$ cat config.mk
export PLATFORM = asap7
export DESIGN_NAME = motor_commander_uart
export DESIGN_NICKNAME = d
export VERILOG_FILES = /design/src/rtl/motor_commander_pkg.sv /design/src/rtl/motor_cmd_rom.sv /design/src/rtl/motor_commander_uart.sv
export SDC_FILE = /design/constraint.sdc
export NUM_CORES = 1
export LEC_CHECK = 0
export BUFFER_PORTS_ARGS = -buffer_cell BUFx2_ASAP7_75t_R
export CAP_MARGIN = 20
export CORE_MARGIN = 1
export CORE_UTILIZATION = 55
export CORNER = BC
export CTS_CLUSTER_DIAMETER = 25
export DETAILED_ROUTE_END_ITERATION = 10
export PLACE_DENSITY = 0.89
export REMOVE_ABC_BUFFERS = 1
export SYNTH_ARGS = -nofsm -noshare
export SYNTH_HDL_FRONTEND = slang
export SYNTH_SLANG_ARGS = --single-unit
$ cat constraint.sdc
# times in ps, capacitances in fF
create_clock -name clk -period 230 [get_ports clk]
set_clock_uncertainty 10 [all_clocks]
set_input_delay 34.5 -clock clk [delete_from_list [all_inputs] [get_ports clk]]
set_output_delay 34.5 -clock clk [all_outputs]
set_load 1 [all_outputs]
$ cat src/rtl/motor_commander_pkg.sv
`default_nettype none
// ============================================================================
// Module      : motor_commander_pkg
// Description : Shared types, the ASCII command-string table and the one-hot
//               motion decoder for motor_commander_uart.
// Revision    : 1.0 - initial release
// ============================================================================
package motor_commander_pkg;

    // NONE is the reset value of last_cmd and never equals a decoded command
    typedef enum logic [2:0] {
        CMD_NONE = 3'd0,
        CMD_STOP = 3'd1,
        CMD_FWD  = 3'd2,
        CMD_RGT  = 3'd3,
        CMD_LFT  = 3'd4,
        CMD_SPIN = 3'd5
    } cmd_e;

    localparam int N_INSTRS = 4;
    localparam int N_CMDS   = 6;

    // First character sits in the most significant byte
    localparam logic [8*N_INSTRS-1:0] CMD_STR [N_CMDS] = '{
        32'h0000_0000,       // CMD_NONE, never transmitted
        {"STP", 8'h0A},
        {"FWD", 8'h0A},
        {"RGT", 8'h0A},
        {"LFT", 8'h0A},
        {"SPN", 8'h0A}
    };

    // Anything that is not exactly one-hot falls back to STOP
    function automatic cmd_e decode_state(input logic [4:0] st);
        cmd_e cmd;
        case (st)
            5'b00001: cmd = CMD_STOP;
            5'b00010: cmd = CMD_FWD;
            5'b00100: cmd = CMD_RGT;
            5'b01000: cmd = CMD_LFT;
            5'b10000: cmd = CMD_SPIN;
            default:  cmd = CMD_STOP;
        endcase
        return cmd;
    endfunction

endpackage
`default_nettype wire

$ cat src/rtl/motor_cmd_rom.sv
`default_nettype none
// ============================================================================
// Module      : motor_cmd_rom
// Description : Combinational lookup of one byte of a command string,
//               selected by command code and byte index.
// Revision    : 1.0 - initial release
// ============================================================================
module motor_cmd_rom
    import motor_commander_pkg::*;
#(
    parameter int IDX_W = 2
) (
    input  cmd_e             cmd,
    input  logic [IDX_W-1:0] idx,
    output logic [7:0]       byte_out
);

    logic [8*N_INSTRS-1:0] word;

    // Select the string word, then the byte at position idx (first char first)
    always_comb begin
        word     = (int'(cmd) < N_CMDS) ? CMD_STR[cmd] : '0;
        byte_out = 8'h00;
        for (int i = 0; i < N_INSTRS; i++) begin
            if (idx == IDX_W'(i)) begin
                byte_out = word[8*(N_INSTRS-1-i) +: 8];
            end
        end
    end

endmodule
`default_nettype wire

$ cat src/rtl/motor_commander_uart.sv
`default_nettype none
// ============================================================================
// Module      : motor_commander_uart
// Description : Turns the one-hot motor request into fixed-length ASCII
//               command strings sent over a valid/ready byte stream.
//               Optional macro MOTOR_CMD_HEARTBEAT_EN adds a periodic resend
//               of the last command after REPEAT_CYCLES idle cycles.
// Revision    : 1.0 - initial release
// ============================================================================
module motor_commander_uart
    import motor_commander_pkg::*;
#(
    parameter int N_INSTRS      = 4,
    parameter int REPEAT_CYCLES = 50_000_000
) (
    input  logic       clk,
    input  logic       reset,
    input  logic [4:0] motor_state,
    input  logic       uart_tx_ready,
    output logic       uart_tx_valid,
    output logic [7:0] uart_tx_data
);

    localparam int IDX_W = (N_INSTRS > 1) ? $clog2(N_INSTRS) : 1;
    localparam logic [IDX_W-1:0] IDX_LAST = IDX_W'(N_INSTRS - 1);

    localparam logic [0:0] ST_IDLE = 1'b0;
    localparam logic [0:0] ST_SEND = 1'b1;

    logic [0:0]       state_q, state_d;
    logic [IDX_W-1:0] idx_q, idx_d;
    cmd_e             cur_cmd_q, cur_cmd_d;
    cmd_e             last_cmd_q, last_cmd_d;
    logic             valid_q, valid_d;
    logic [7:0]       data_q, data_d;

    cmd_e             dec_cmd;
    logic             cmd_change;
    logic             hb_fire;
    cmd_e             rom_cmd;
    logic [IDX_W-1:0] rom_idx;
    logic [7:0]       rom_byte;

    assign dec_cmd    = decode_state(motor_state);
    assign cmd_change = (dec_cmd != last_cmd_q);

`ifdef MOTOR_CMD_HEARTBEAT_EN
    logic [31:0] hb_q, hb_d;

    assign hb_fire = (hb_q == 32'(REPEAT_CYCLES - 1));

    // Idle counter: runs only while idle and restarts whenever a string starts
    always_comb begin
        hb_d = hb_q + 32'd1;
        if (state_q != ST_IDLE || cmd_change || hb_fire) begin
            hb_d = 32'd0;
        end
    end

    // Heartbeat counter register
    always_ff @(posedge clk or negedge reset) begin
        if (!reset) begin
            hb_q <= 32'd0;
        end else begin
            hb_q <= hb_d;
        end
    end
`else
    assign hb_fire = 1'b0;
`endif

    // ROM address: byte 0 of the command about to start, or the next byte in flight
    always_comb begin
        rom_cmd = cur_cmd_q;
        rom_idx = idx_q + IDX_W'(1);
        if (state_q == ST_IDLE) begin
            rom_cmd = cmd_change ? dec_cmd : last_cmd_q;
            rom_idx = '0;
        end
    end

    motor_cmd_rom #(
        .IDX_W    (IDX_W)
    ) u_rom (
        .cmd      (rom_cmd),
        .idx      (rom_idx),
        .byte_out (rom_byte)
    );

    // Next-state logic; outputs are loaded one cycle ahead so they come straight from flops
    always_comb begin
        state_d    = state_q;
        idx_d      = idx_q;
        cur_cmd_d  = cur_cmd_q;
        last_cmd_d = last_cmd_q;
        valid_d    = valid_q;
        data_d     = data_q;
        case (state_q)
            ST_IDLE: begin
                if (cmd_change || hb_fire) begin
                    // A command change wins over a heartbeat resend
                    cur_cmd_d  = cmd_change ? dec_cmd : last_cmd_q;
                    last_cmd_d = cmd_change ? dec_cmd : last_cmd_q;
                    idx_d      = '0;
                    valid_d    = 1'b1;
                    data_d     = rom_byte;
                    state_d    = ST_SEND;
                end
            end
            ST_SEND: begin
                if (uart_tx_ready) begin
                    if (idx_q == IDX_LAST) begin
                        valid_d = 1'b0;
                        data_d  = 8'h00;
                        state_d = ST_IDLE;
                    end else begin
                        idx_d  = idx_q + IDX_W'(1);
                        data_d = rom_byte;
                    end
                end
            end
            default: begin
                valid_d = 1'b0;
                state_d = ST_IDLE;
            end
        endcase
    end

    // State and output registers; reset abandons any string in flight
    always_ff @(posedge clk or negedge reset) begin
        if (!reset) begin
            state_q    <= ST_IDLE;
            idx_q      <= '0;
            cur_cmd_q  <= CMD_NONE;
            last_cmd_q <= CMD_NONE;
            valid_q    <= 1'b0;
            data_q     <= 8'h00;
        end else begin
            state_q    <= state_d;
            idx_q      <= idx_d;
            cur_cmd_q  <= cur_cmd_d;
            last_cmd_q <= last_cmd_d;
            valid_q    <= valid_d;
            data_q     <= data_d;
        end
    end

    assign uart_tx_valid = valid_q;
    assign uart_tx_data  = data_q;

endmodule
`default_nettype wire

## Word-level counts from Yosys, hierarchy flattened

Memories as Yosys holds them, arrays and structs flattened.
Cells that the tools add are included.

- Bits in registers: 15
- Memory bits (read-only): 256
- Input bits: 8
- Output and inout bits: 9
- Word-level logic and storage cells: 56
- Memories: 1

- Add/sub/neg operators: 1
- $lt $le $gt $ge: 2
- Equal/unequal tests: 13
- Muxes and demuxes: 27
- Bitwise gates (word level): 2
- Reductions and logical operators: 5

Memories:

| name | words | width | rd ports | clocked after memory_dff | write ports | RTL line | source |
|---|---|---|---|---|---|---|---|
| (name not given) | 8 | 32 | 1 | 0 | 0 | motor_cmd_rom.sv:22 | `word = (int'(cmd) < N_CMDS) ? CMD_STR[cmd] : '0;` |

Operators by type and width:

| kind | number |
|---|---|
| 2-to-1 mux 32 bit | 3 |
| 2-to-1 mux 8 bit | 7 |
| one-hot mux 8 bit (2 select lines) | 1 |
| one-hot mux 3 bit (4 select lines) | 1 |
| 2-to-1 mux 2 bit | 4 |
| equality test 2 bit, second input constant | 3 |
| 2-to-1 mux 1 bit | 6 |
| 2-to-1 mux 3 bit | 2 |
| inequality test 2 bit, second input constant | 3 |
| AND reduction 3 bit | 2 |
| equality test 5 x 2 -> 1 bit, second input constant | 1 |
| equality test 5 x 3 -> 1 bit, second input constant | 1 |
| equality test 5 x 4 -> 1 bit, second input constant | 1 |
| equality test 5 bit, second input constant | 1 |
| >= comparator 4 bit, second input constant | 1 |
| inverter 3 -> 4 bit | 1 |
| one-hot mux 1 bit (2 select lines) | 2 |
| one-hot mux 2 bit (2 select lines) | 1 |
| AND reduction 2 bit | 2 |
| less-than comparator 3 bit, second input constant | 1 |
| inequality test 3 bit | 1 |
| adder 2 x 1 -> 2 bit, second input constant | 1 |
| equality test 2 x 1 -> 1 bit, second input constant | 1 |
| zero test 2 bit | 1 |
| 2 further kinds | 2 |

## Depth between registers and ports, before layout

Gate-level depths: netlist of run 1.

- Depth in word-level cells: 17
- Mapped depth: 7
- Depth with buffers taken out: 6

## Cells and area by module

A second synthesis of run 1 with hierarchy kept.

- Cell total of the unflattened synthesis: 148
- Area total of the unflattened synthesis: 19.800 µm²

Modules (own cells, without submodules):

| module | times used | cells each | area an instance (µm²) | sequential area each (µm²) |
|---|---|---|---|---|
| motor_commander_uart | 1 | 116 | 16.534 | 6.823 |
| motor_cmd_rom | 1 | 32 | 3.266 | 0.000 |

## Worst setup path after synthesis of run 1

No wires, ideal clock.

- Path type: register -> register
- Start point: reg state_q
- End point: reg data_q[2] (netlist: uart_tx_data[2])
- Library setup time: 14.7 ps
- Arrival: 179.8 ps
- Data required time: 205.3 ps
- Path slack: 25.6 ps
- Cell stages (with the launch flop): 8
- Buffers on the path: 1
- Clock period less this slack: 204.4 ps
- Cell sequence: DFFASRHQNx1 INVx2 BUFx2 OA31x2 OA22x2 OA21x2 OA211x2 OA21x2

- Longest elaborated chain between the ends: 13
- Elaborated cells on any way between the ends: 24
- Those cells by class: 1 x order compare; 5 x eq/ne; 13 x mux; 2 x bitwise; 2 x reduce/logical; 1 x memory

RTL lines:

| what | RTL line | source |
|---|---|---|
| start: declaration | motor_commander_uart.sv:30 | `logic [0:0] state_q, state_d;` |
| start signal: assignment | motor_commander_uart.sv:139 | `state_q <= state_d;` |
| 2-to-1 mux 3 bit | motor_commander_uart.sv:76 | `if (state_q == ST_IDLE) begin` |
| inverter 3 -> 4 bit (not written as such) | motor_cmd_rom.sv:22 |  |
| memory (8 x 32 bit) | n/a |  |
| 2-to-1 mux 32 bit (not written as such) (2 in a row) | motor_cmd_rom.sv:22 |  |
| 2-to-1 mux 32 bit | motor_cmd_rom.sv:22 |  |
| 2-to-1 mux 8 bit (4 in a row) | motor_cmd_rom.sv:25 | `if (idx == IDX_W'(i)) begin` |
| 2-to-1 mux 8 bit | motor_commander_uart.sv:112 | `if (idx_q == IDX_LAST) begin` |
| 2-to-1 mux 8 bit | motor_commander_uart.sv:111 | `if (uart_tx_ready) begin` |
| one-hot mux 8 bit (2 select lines) | motor_commander_uart.sv:98 | `case (state_q)` |
| end signal: assignment | motor_commander_uart.sv:144 | `data_q <= data_d;` |
| end: declaration | motor_commander_uart.sv:35 | `logic [7:0] data_q, data_d;` |

Several ways; a longest one is shown, not always the timed one. The select of a mux whose other input is x is not followed.
A chain may end at the register's enable or synchronous reset.

## Worst setup path in the final report of run 1

Ends and elaborated chain as after synthesis.

==> metrics.txt, run 1 <==
post-route cell area=just over 20 um^2; initial drt markers=58; worst rel slew slack=between 80 and 90%; number of buffers created by CTS=3; routed len/inst=~1.4 um; Setup CP Type=reg -> reg; share of layout cells above drive strength 1=about 36%; CTS tree=done; final wirelength=about 290 um; period utilization=93.6%; Post-Synthesis Cells=around 140; cells along the critical path=INVx2, OA31x2, OA22x2, OA21x2, OA211x2, OA21x2; sequential cell area fraction in the yosys report=34.1%; min cycle time layout=about 220 ps; Die Width=7.69 um; startpoint types=flop; clock slew at reported path FFs=21 ps; Post-Place Worst Slack=about 15 ps; fin nets=~170; vias in the first global route=1200; leading area contributor after synthesis=DFFASRHQNx1; number of synthesized register bits=16; area grow syn2layout=15.6%; Critical path origin=state_q; Crit Path Max Fanout=9; Root Driver=BUFx2; cell mode on critical path=OA21x2; FMAX=roughly 4.6 GHz; DR vias=1281; initial core utilization=about three fifths; Setup Viol. Count Final=0; Initial DRT Pass Iterations=2; power per cell area=roughly 37000 nW/um^2; PortBufs=14; Worst path slowest cell=DFFASRHQNx1; NetSw=approximately 310 uW; internal power=around 450 uW; post-DR vias/cell=approximately 6.2; Distinct cells, synth=35; Max clock buf depth=2; synth top area cells=DFFASRHQNx1, OA21x2, NAND2x1; max cap viols=0; Worst EP arrival=225 ps; Yosys top cell area share=between 30 and 40%; Fillers=between 150 and 200; Sw Ratio=roughly 40%; Syn Std Cell Area=between 15 and 20 um^2; final hold vios=0; I/O pin cnt=17; CP bufs+invs=1; final max-slew violation count=0; YS warnings=1; Setup Fix Bufs, Post-CTS=0; first-pass GRT wire length=between 500 and 600 um; die footprint=just under 60 um^2; combinational share of power=60.3%; Sequential Power Share=30.4%; slew of the pin with the lowest slew margin=approximately 57 ps; post-route ant nets=0; TNS Setup=0 ps; Hold WC Path Type=in -> async; # rows=20; latest clock arrival within the worst-skew pair=approximately 32 ps; Overflow after GRT=0; Worst path max stage delay=59 ps; outcome=finished, final reports clean; leakage power=about 0.011 uW; final setup margin=between 10 and 15 ps; DRC viols=0; maximum VDD drop=19500 uV; Core ar.=~30 um^2; gr usage total=between 6 and 7%; GP Congestion=between 0.4 and 0.5; placed inst area=between 20 and 25 um^2; syn avg cell area=roughly 0.13 um^2; clock sinks=16; CP delay by family, top=compound AO/OA/AOI/OAI gates; FFs w/ async S/R, synth=100%; reg-to-reg startpoint=state_q; Main synth FF type=DFFASRHQNx1; H-tree depth=1; RSZ-0062 raised after global routing=false; number of diodes=0; Req. time, crit path=roughly 240 ps; largest net degree at the start of global routing=17; Final HPWL DP=236 um; DIE HEIGHT=7.69 um; Clk pwr share=under 10%; CP Capture Type=flop
[cell type report]
| type | instances | area [um^2] | share of cell area (%) |
|---|---|---|---|
| clock buffer | 4 | 0.394 | 1.91 |
| timing repair buffer | 18 | 1.36 | 6.59 |
| inverter | 14 | 0.627 | 3.05 |
| tap | 40 | 1.17 | 5.67 |
| sequential | 16 | 6.07 | 29.5 |
| multi-input combinational | 95 | 10.2 | 49.5 |
| tie | 18 | 0.787 | 3.82 |
[registers in the layout, summed over array words and instances, names as in the netlist]
register	cells
idx_q	2
uart_tx_valid	1
cur_cmd_q	3
uart_tx_data	6
last_cmd_q	3
state_q	1
[layout by cell type (no fill, tap or decap), drive strengths merged, types with 2 or more instances in the layout]
cell / count
AND2: 3
AND3: 5
AO21: 7
AOI21: 2
AOI211: 2
BUF: 22
DFFASRHQN: 16
INV: 14
NAND2: 13
NOR2: 9
OA21: 14
OA211: 5
OA31: 2
OAI21: 4
OR2: 6
OR3: 9
OR4: 3
TIEHI: 16
TIELO: 2
XNOR2: 3
[power by group through the flow]
| stage | Combinational [uW] | Clock [uW] | Sequential (uW) |
|---|---|---|---|
| after floorplan | 368 | 0 | 242 |
| after global placement | 451 | 0 | 232 |
| after detailed placement | 457 | 0 | 235 |
| after CTS | 459 | 71.4 | 232 |
| after global routing | 479 | 74.0 | 235 |
| final | 458 | 70.7 | 231 |
[what timing repair did]
item	4_1_cts	5_1_grt
resized for setup	0	0
hold endpoints to repair	16	0
hold buffers	1	0
[through the flow]
step	power [uW]	hold slack [ps]	util, %	cells
CTS	761	6.98	67.9	205
detailed placement	692	28.9	66.3	200
floorplan	610	7.60	-	143
global route	788	6.19	67.9	205
finish	760	6.67	67.9	205
global placement	683	28.2	66.3	200
[kinds of logic (layout without fill, tap and decap cells)]
kind of cell / after synthesis / count (layout) / share of synthesized area [%]
AOI/OAI and AO/OA: 41 / 41 / 27.8
xor gates and xnor gates: 4 / 4 / 3.69
buffers and inverters: 23 / 36 / 8.19
DFF: 16 / 16 / 34.1
other: 2 / 18 / 0.491
and+or+nand+nor: 50 / 50 / 25.7
[synth_stat cells, types with 2 or more instances]
cell type / number
AND3x1: 5
OAI21x1: 4
OA31x2: 2
BUFx2: 5
XNOR2x2: 3
OR2x2: 5
AOI21x1: 2
INVx1: 13
OR4x1: 3
OR3x1: 7
AND2x2: 2
AO21x1: 7
OA21x2: 14
OR3x2: 2
NAND2x1: 13
AOI211x1: 2
BUFx4f: 2
NOR2x1: 9
OA211x2: 5
DFFASRHQNx1: 16
[final timing paths]
path	end	slack [ps]	cells after the start
min in group clk	idx_q[1]	19	3
setup reg to reg	uart_tx_data[2]	15	6
hold / removal	uart_tx_data[2]	7	2
setup / recovery	uart_tx_data[2]	15	6
hold reg to reg	uart_tx_valid	29	1
max in group asynchronous	last_cmd_q[1]	191	2
[layer usage]
| layer | vias up | routed length (um) | GRT usage, % |
|---|---|---|---|
| M7 | - | 0 | 0 |
| M6 | 0 | 0 | 0 |
| M5 | 0 | 7 | 2.31 |
| M4 | 11 | 24 | 2.33 |
| M3 | 55 | 153 | 13.5 |
| M2 | 713 | 106 | 14.2 |
| M1 | 502 | - | - |
[worst register-to-register path: cells and delay by family, from the launching register on]
family	cells	stage delay [ps]
buf+inv	1	23
compound gates	5	111
flops	1	59
Power figures use the tool's default switching activity.
==> run 2: changes to the inputs <==
==> constraint.sdc (replaced) <==
# times in ps, capacitances in fF
create_clock -name clk -period 230 [get_ports clk]
set_clock_uncertainty 10 [all_clocks]
set_input_delay 23 -clock clk [delete_from_list [all_inputs] [get_ports clk]]
set_output_delay 23 -clock clk [all_outputs]
set_load 1 [all_outputs]
==> run 2 against run 1 <==
  * Register-to-register slack worse by 4 ps
  * Global-route usage is 0.073 points higher
  * Sequential share of layout area is 0.10 points lower
  * Highest routed layer unchanged
  * Die area stayed put
  * Critical path depth stayed put
  * Largest cell class unchanged
==> metrics.txt, run 2 (same netlist as run 1, synthesis figures left out) <==
Sw Ratio=40.4% (about the same); final setup margin=10.7 ps (-4.08 ps); Initial DRT Pass Iterations=3 (+1); GP Congestion=0.480 (+0.33%); Crit Path Max Fanout=12 (+3); Fillers=168 (+1.2%); period utilization=95.3% (+1.8 points); first-pass GRT wire length=525 um (+2.1%); post-route cell area=20.7 um^2 (+0.35%); Final HPWL DP=231 um (-2.1%); max cap viols=0 (unchanged); die footprint=59.1 um^2 (unchanged); Setup Viol. Count Final=0 (unchanged); Pwr Total=760 uW (about the same); placed inst area=20.1 um^2 (unchanged); vias in the first global route=1201 (+0.083%); Req. time, crit path=240 ps (about the same); post-CTS sizing=0 (unchanged); clock sinks=16 (unchanged); Setup Fix Bufs, Post-CTS=0 (unchanged); clock slew at reported path FFs=22 ps (about the same); Hold WC Path Type=in -> async; final wirelength=298 um (+1.7%); combinational share of power=60.9% (+0.6 points); min cycle time layout=219 ps (+4.08 ps); maximum VDD drop=19700 uV (+0.84%); M4 routed wirelength=30 um (+25%); Die Width=7.69 um (unchanged); CTS tree=done; CP Capture Type=flop; post-DR vias/cell=6.19 (-0.95%); placed cells=200 (unchanged); latest clock arrival within the worst-skew pair=33 ps (about the same); RSZ-0062 raised after global routing=false; gr usage total=6.69% (+0.073 points); Sequential Power Share=29.7% (-0.7 points); power per cell area=36800 nW/um^2 (-0.33%); number of diodes=0 (unchanged); Setup CP Type=reg -> reg; routed len/inst=1.45 um (+1.2%); # rows=20 (unchanged); Core ar.=30.3 um^2 (unchanged); M3 wire len=159 um (+3.9%); Root Driver=BUFx2; Post-Layout Cell Count=206 (+0.49%); commonest non-fill, non-tap cells in the layout=BUFx2, DFFASRHQNx1, TIEHIx1, OA21x2; DR vias=1275 (-0.47%); largest net degree at the start of global routing=17 (unchanged); number of buffers created by CTS=3 (unchanged); commonest non-fill, non-tap cell in the layout=BUFx2; final max-slew violation count=0 (unchanged); post-route ant nets=0 (unchanged); NetSw=307 uW (about the same); worst rel slew slack=82.8% (+0.72 points); DIE HEIGHT=7.69 um (unchanged); I/O pin cnt=17 (unchanged); H-tree depth=1 (unchanged); slew of the pin with the lowest slew margin=55.1 ps (-2.32 ps); DRC viols=0 (unchanged); max FFs per register=6 (unchanged); R2R cell count=6 (unchanged); leakage power=0.0107 uW (+0.17%); DRT M2 WL=99 um (-6.6%); Overflow after GRT=0 (unchanged); FMAX=4.56 GHz (-1.9%); initial drt markers=34 (-41%); R2R Setup Slk=11 ps (-4 ps); hold_ws=7.19 ps (+0.515 ps); startpoint types=flop; PortBufs=14 (unchanged); Clk pwr share=9.4% (about the same); area grow syn2layout=16.1%; internal power=453 uW (about the same); share of layout cells above drive strength 1=36.7% (+0.38 points); Max clock buf depth=2 (unchanged); Post-Place Worst Slack=16.4 ps (+1.81 ps); outcome=finished, final reports clean; Worst EP arrival=229 ps (+4 ps); initial core utilization=58.7% (unchanged); final hold vios=0 (unchanged); fin nets=175 (+0.57%)
==> run 2: power by group through the flow <==
stage | Clock [uW] | Combinational (uW) | Sequential (uW)
finish | 71.3 | 463 | 226
global route | 75.5 | 484 | 229
CTS | 72.2 | 463 | 226
detailed placement | 0 | 460 | 230
global placement | 0 | 455 | 228
floorplan | 0 | 368 | 242
==> run 2: timing repair <==
action                                  CTS  global route
endpoints found under the hold margin    16             0
endpoints found under the setup margin    0             0
hold buffers                              2             0
==> run 2: path summary, 6_finish.rpt <==
| kind | start | endpoint |
|---|---|---|
| setup / recovery | state_q | uart_tx_data[2] |
| hold / removal | reset | uart_tx_data[6] |
| setup reg to reg | state_q | uart_tx_data[2] |
| hold reg to reg | uart_tx_valid | uart_tx_valid |
| max in group asynchronous | reset | last_cmd_q[2] |
| min in group clk | uart_tx_ready | idx_q[1] |
==> run 2: per-layer routing <==
layer / vias to the layer above / part of all wire [%] / track usage, %
M6: 0 / 0 / 0
M1: 504 / - / -
M2: 694 / 33 / 13.5
M7: - / 0 / 0
M4: 8 / 10 / 2.05
M3: 69 / 53 / 14.6
M5: 0 / 2.7 / 2.16
==> run 2: final cells by class <==
type / instances / area, um^2 / area share [%]
Sequential cell: 16 / 6.07 / 29.4
Timing Repair Buffer: 19 / 1.43 / 6.92
Tap cell: 40 / 1.17 / 5.65
Inverter: 14 / 0.627 / 3.03
Tie cell: 18 / 0.787 / 3.81
Clock buffer: 4 / 0.394 / 1.91
Multi-Input combinational cell: 95 / 10.2 / 49.3
==> run 2: through the flow <==
| stage | setup TNS, ps | utilization [%] |
|---|---|---|
| floorplan | -90.0 | - |
| finish | 0 | 68.1 |
| global placement | 0 | 66.3 |
| detailed placement | 0 | 66.3 |
| global route | 0 | 68.1 |
| CTS | 0 | 68.1 |
==> run 2: critical path, stage by stage, from the launching register on <==
cell and delay [ps]:
DFFASRHQNx1 56, INVx2 27, OA31x2 40, OA22x2 22
OA21x2 16, OA211x2 19, OA21x2 15
==> run 3: changes to the inputs <==
--- a/config.mk
+++ b/config.mk
@@ -12,8 +12,10 @@
 export CORNER = BC
 export CTS_CLUSTER_DIAMETER = 25
 export DETAILED_ROUTE_END_ITERATION = 10
-export PLACE_DENSITY = 0.89
+export PLACE_DENSITY = 0.88
 export REMOVE_ABC_BUFFERS = 1
 export SYNTH_ARGS = -nofsm -noshare
 export SYNTH_HDL_FRONTEND = slang
+export SYNTH_HIERARCHICAL = 1
+export SYNTH_MINIMUM_KEEP_SIZE = 0
 export SYNTH_SLANG_ARGS = --single-unit
==> run 3 against run 2 <==
  * Fmax shrank 2.5%
  * Critical path depth grew 2
  * Clock power grew 5.5%
  * Sequential share of layout area shrank 1.4 points
  * Non-clock buffer count grew 19
  * Die area grew 8.2%
  * Combinational power grew 40%
  * Sequential cell count grew 2
  * First-iteration DRC count shrank 12%
  * Sequential power shrank 2%
  * Highest routed layer unchanged
==> metrics.txt, run 3 <==
outcome=finished, final reports clean; max FFs per register=8 (+2); gr usage total=7.29% (+0.60 points); Crit Path Max Fanout=7 (-5); Syn Std Cell Area=19.8 um^2 (+11%); Final HPWL DP=290 um (+25%); Sequential Power Share=23.4% (-6.3 points); min cycle time layout=225 ps (+5.66 ps); GP Congestion=0.499 (+3.9%); YS warnings=33 (+32); Distinct cells, synth=32 (-8.6%); combinational share of power=68.6% (+7.7 points); Clk pwr share=7.9% (-1.5 points); Core ar.=33.7 um^2 (+11%); area grow syn2layout=23.4%; die footprint=64.0 um^2 (+8.2%); initial core utilization=58.8% (+0.086 points); Req. time, crit path=250 ps (+10 ps); RSZ-0062 raised after global routing=false; Root Driver=BUFx2; internal power=572 uW (+26%); FFs w/ async S/R, synth=100% (unchanged); slew of the pin with the lowest slew margin=61.2 ps (+6.11 ps); cells along the critical path=INVx2, OR3x1, OAI21x1, BUFx3, OR3x1, OA211x2, AND2x2, AO221x2; maximum VDD drop=10600 uV (-46%); worst rel slew slack=80.9% (-1.9 points); Worst path slowest cell=DFFASRHQNx1; initial drt markers=30 (-12%); fin nets=208 (+19%); final core occ=72.6% (+4.4 points); number of diodes=0 (unchanged); Post-Synthesis Cells=148 (+8.8%); TNS Setup=0 ps (unchanged); post-DR vias/cell=6.51 (+5.1%); final wirelength=375 um (+26%); DRC viols=0 (unchanged); largest net degree at the start of global routing=23 (+6); Hold WC Path Type=in -> reg; clock sinks=18 (+2); Setup Viol. Count Final=0 (unchanged); Worst path max stage delay=50 ps (-5 ps); reg-to-reg startpoint=state_q; commonest non-fill, non-tap cell in the layout=BUFx2; startpoint types=flop; Initial DRT Pass Iterations=4 (+1); PortBufs=16 (+2); Setup CP Type=reg -> reg; routed len/inst=1.56 um (+7.6%); Worst EP arrival=245 ps (+16 ps); final hold vios=0 (unchanged); leakage power=0.0129 uW (+21%); Yosys top cell area share=34.5% (+0.39 points); DR vias=1568 (+23%); FMAX=4.45 GHz (-2.5%); CTS tree=done; number of buffers created by CTS=3 (unchanged); Max clock buf depth=2 (unchanged); sequential cell area fraction in the yosys report=34.5% (+0.39 points); Overflow after GRT=0 (unchanged); vias in the first global route=1413 (+18%); Critical path origin=state_q; # rows=21 (+5.0%); Die Width=8.00 um (+4.0%); post-route ant nets=0 (unchanged); final max-slew violation count=0 (unchanged); share of layout cells above drive strength 1=41.7% (+5.0 points); max cap viols=0 (unchanged); power per cell area=38700 nW/um^2 (+5.2%); Main synth FF type=DFFASRHQNx1; latest clock arrival within the worst-skew pair=33 ps (about the same); Sw Ratio=39.6% (-0.84 points); hold path startpoint=uart_tx_ready; NetSw=374 uW (+22%); clock slew at reported path FFs=23 ps (+2 ps); H-tree depth=1 (unchanged); number of synthesized register bits=18 (+2); Post-synth top cells=INVx1, DFFASRHQNx1, AND2x2, OR3x1, AND4x1; CP Capture Type=flop; I/O pin cnt=17 (unchanged); leading area contributor after synthesis=DFFASRHQNx1; syn avg cell area=0.134 um^2 (+2.2%); DIE HEIGHT=8.00 um (+4.0%); period utilization=97.8% (+2.5 points); most common cell in the netlist=INVx1; first-pass GRT wire length=626 um (+19%); cell mode on critical path=OR3x1; commonest non-fill, non-tap cells in the layout=BUFx2, INVx1, BUFx3, DFFASRHQNx1, TIEHIx1; synth top area cells=DFFASRHQNx1, AND2x2, OR3x1
-- run 3: metal layers --
metal	vias up	wire (um)	GRT usage [%]
M3	101	195	15.4
M1	601	-	-
M5	0	13	2.57
M7	-	0	0
M2	850	136	16.5
M6	0	0	0
M4	16	30	1.07
-- run 3: worst paths after layout --
kind / to / slack, ps / depth (start not counted)
max: uart_tx_data[1] / 5 / 8
min: idx_q[0] / 2 / 2
max reg2reg: uart_tx_data[1] / 5 / 8
min reg2reg: uart_tx_valid / 29 / 1
max in group asynchronous: uart_tx_data[1] / 189 / 3
min in group asynchronous: uart_tx_valid / 5 / 3
-- run 3: kinds of logic (layout without fill, tap and decap cells) --
logic type | Yosys count | after routing | share of synthesized area (%)
AO/OA/AOI/OAI | 40 | 40 | 26.9
AND/OR/NAND/NOR | 50 | 50 | 23.3
flip-flops | 18 | 18 | 34.5
XOR/XNOR | 6 | 6 | 4.86
adder cells (fa/ha/maj) | 1 | 1 | 0.663
buffers and inverters | 31 | 64 | 9.43
other | 2 | 20 | 0.442
-- run 3: layout make-up --
class	count	area, um^2
flip-flops and latches	18	6.82
well taps	42	1.22
repair buffers	38	3.09
multi-input cells	97	11.0
clock buffers	4	0.394
tie cells	20	0.875
fillers	151	9.24
inverters	22	1.01
-- run 3: timing repair --
item                                   CTS  global route
resized for setup                        1             3
pin swaps                                0             1
hold buffers                             2             0
setup buffers                            0             4
setup endpoints to repair                2             3
endpoints found under the hold margin   18             0
-- run 3: critical path: cells and delay by family, from the launching register on --
| kind | cells | cell delay (ps) |
|---|---|---|
| compound gates | 3 | 71 |
| simple gates | 3 | 52 |
| flops | 1 | 50 |
| buf+inv | 2 | 37 |
-- run 3: stage by stage --
stage	hold slack, ps	setup slack [ps]	total power (uW)	instances	cell area, um^2
after floorplan	-3.90	-80.9	708	157	19.7
after global placement	20.5	3.72	830	231	23.5
after detailed placement	21.2	-1.18	843	231	23.5
after CTS	1.43	0.429	918	237	24.0
after global routing	1.08	0.755	976	241	24.4
final	2.17	5.08	946	241	24.4
-- run 3: power groups by stage --
| stage | clock, uW | combinational (uW) | sequential, uW |
|---|---|---|---|
| finish | 75.2 | 649 | 222 |
| global route | 79.0 | 674 | 224 |
| CTS | 75.9 | 621 | 221 |
| detailed placement | 0 | 619 | 224 |
| global placement | 0 | 607 | 223 |
| floorplan | 0 | 463 | 245 |
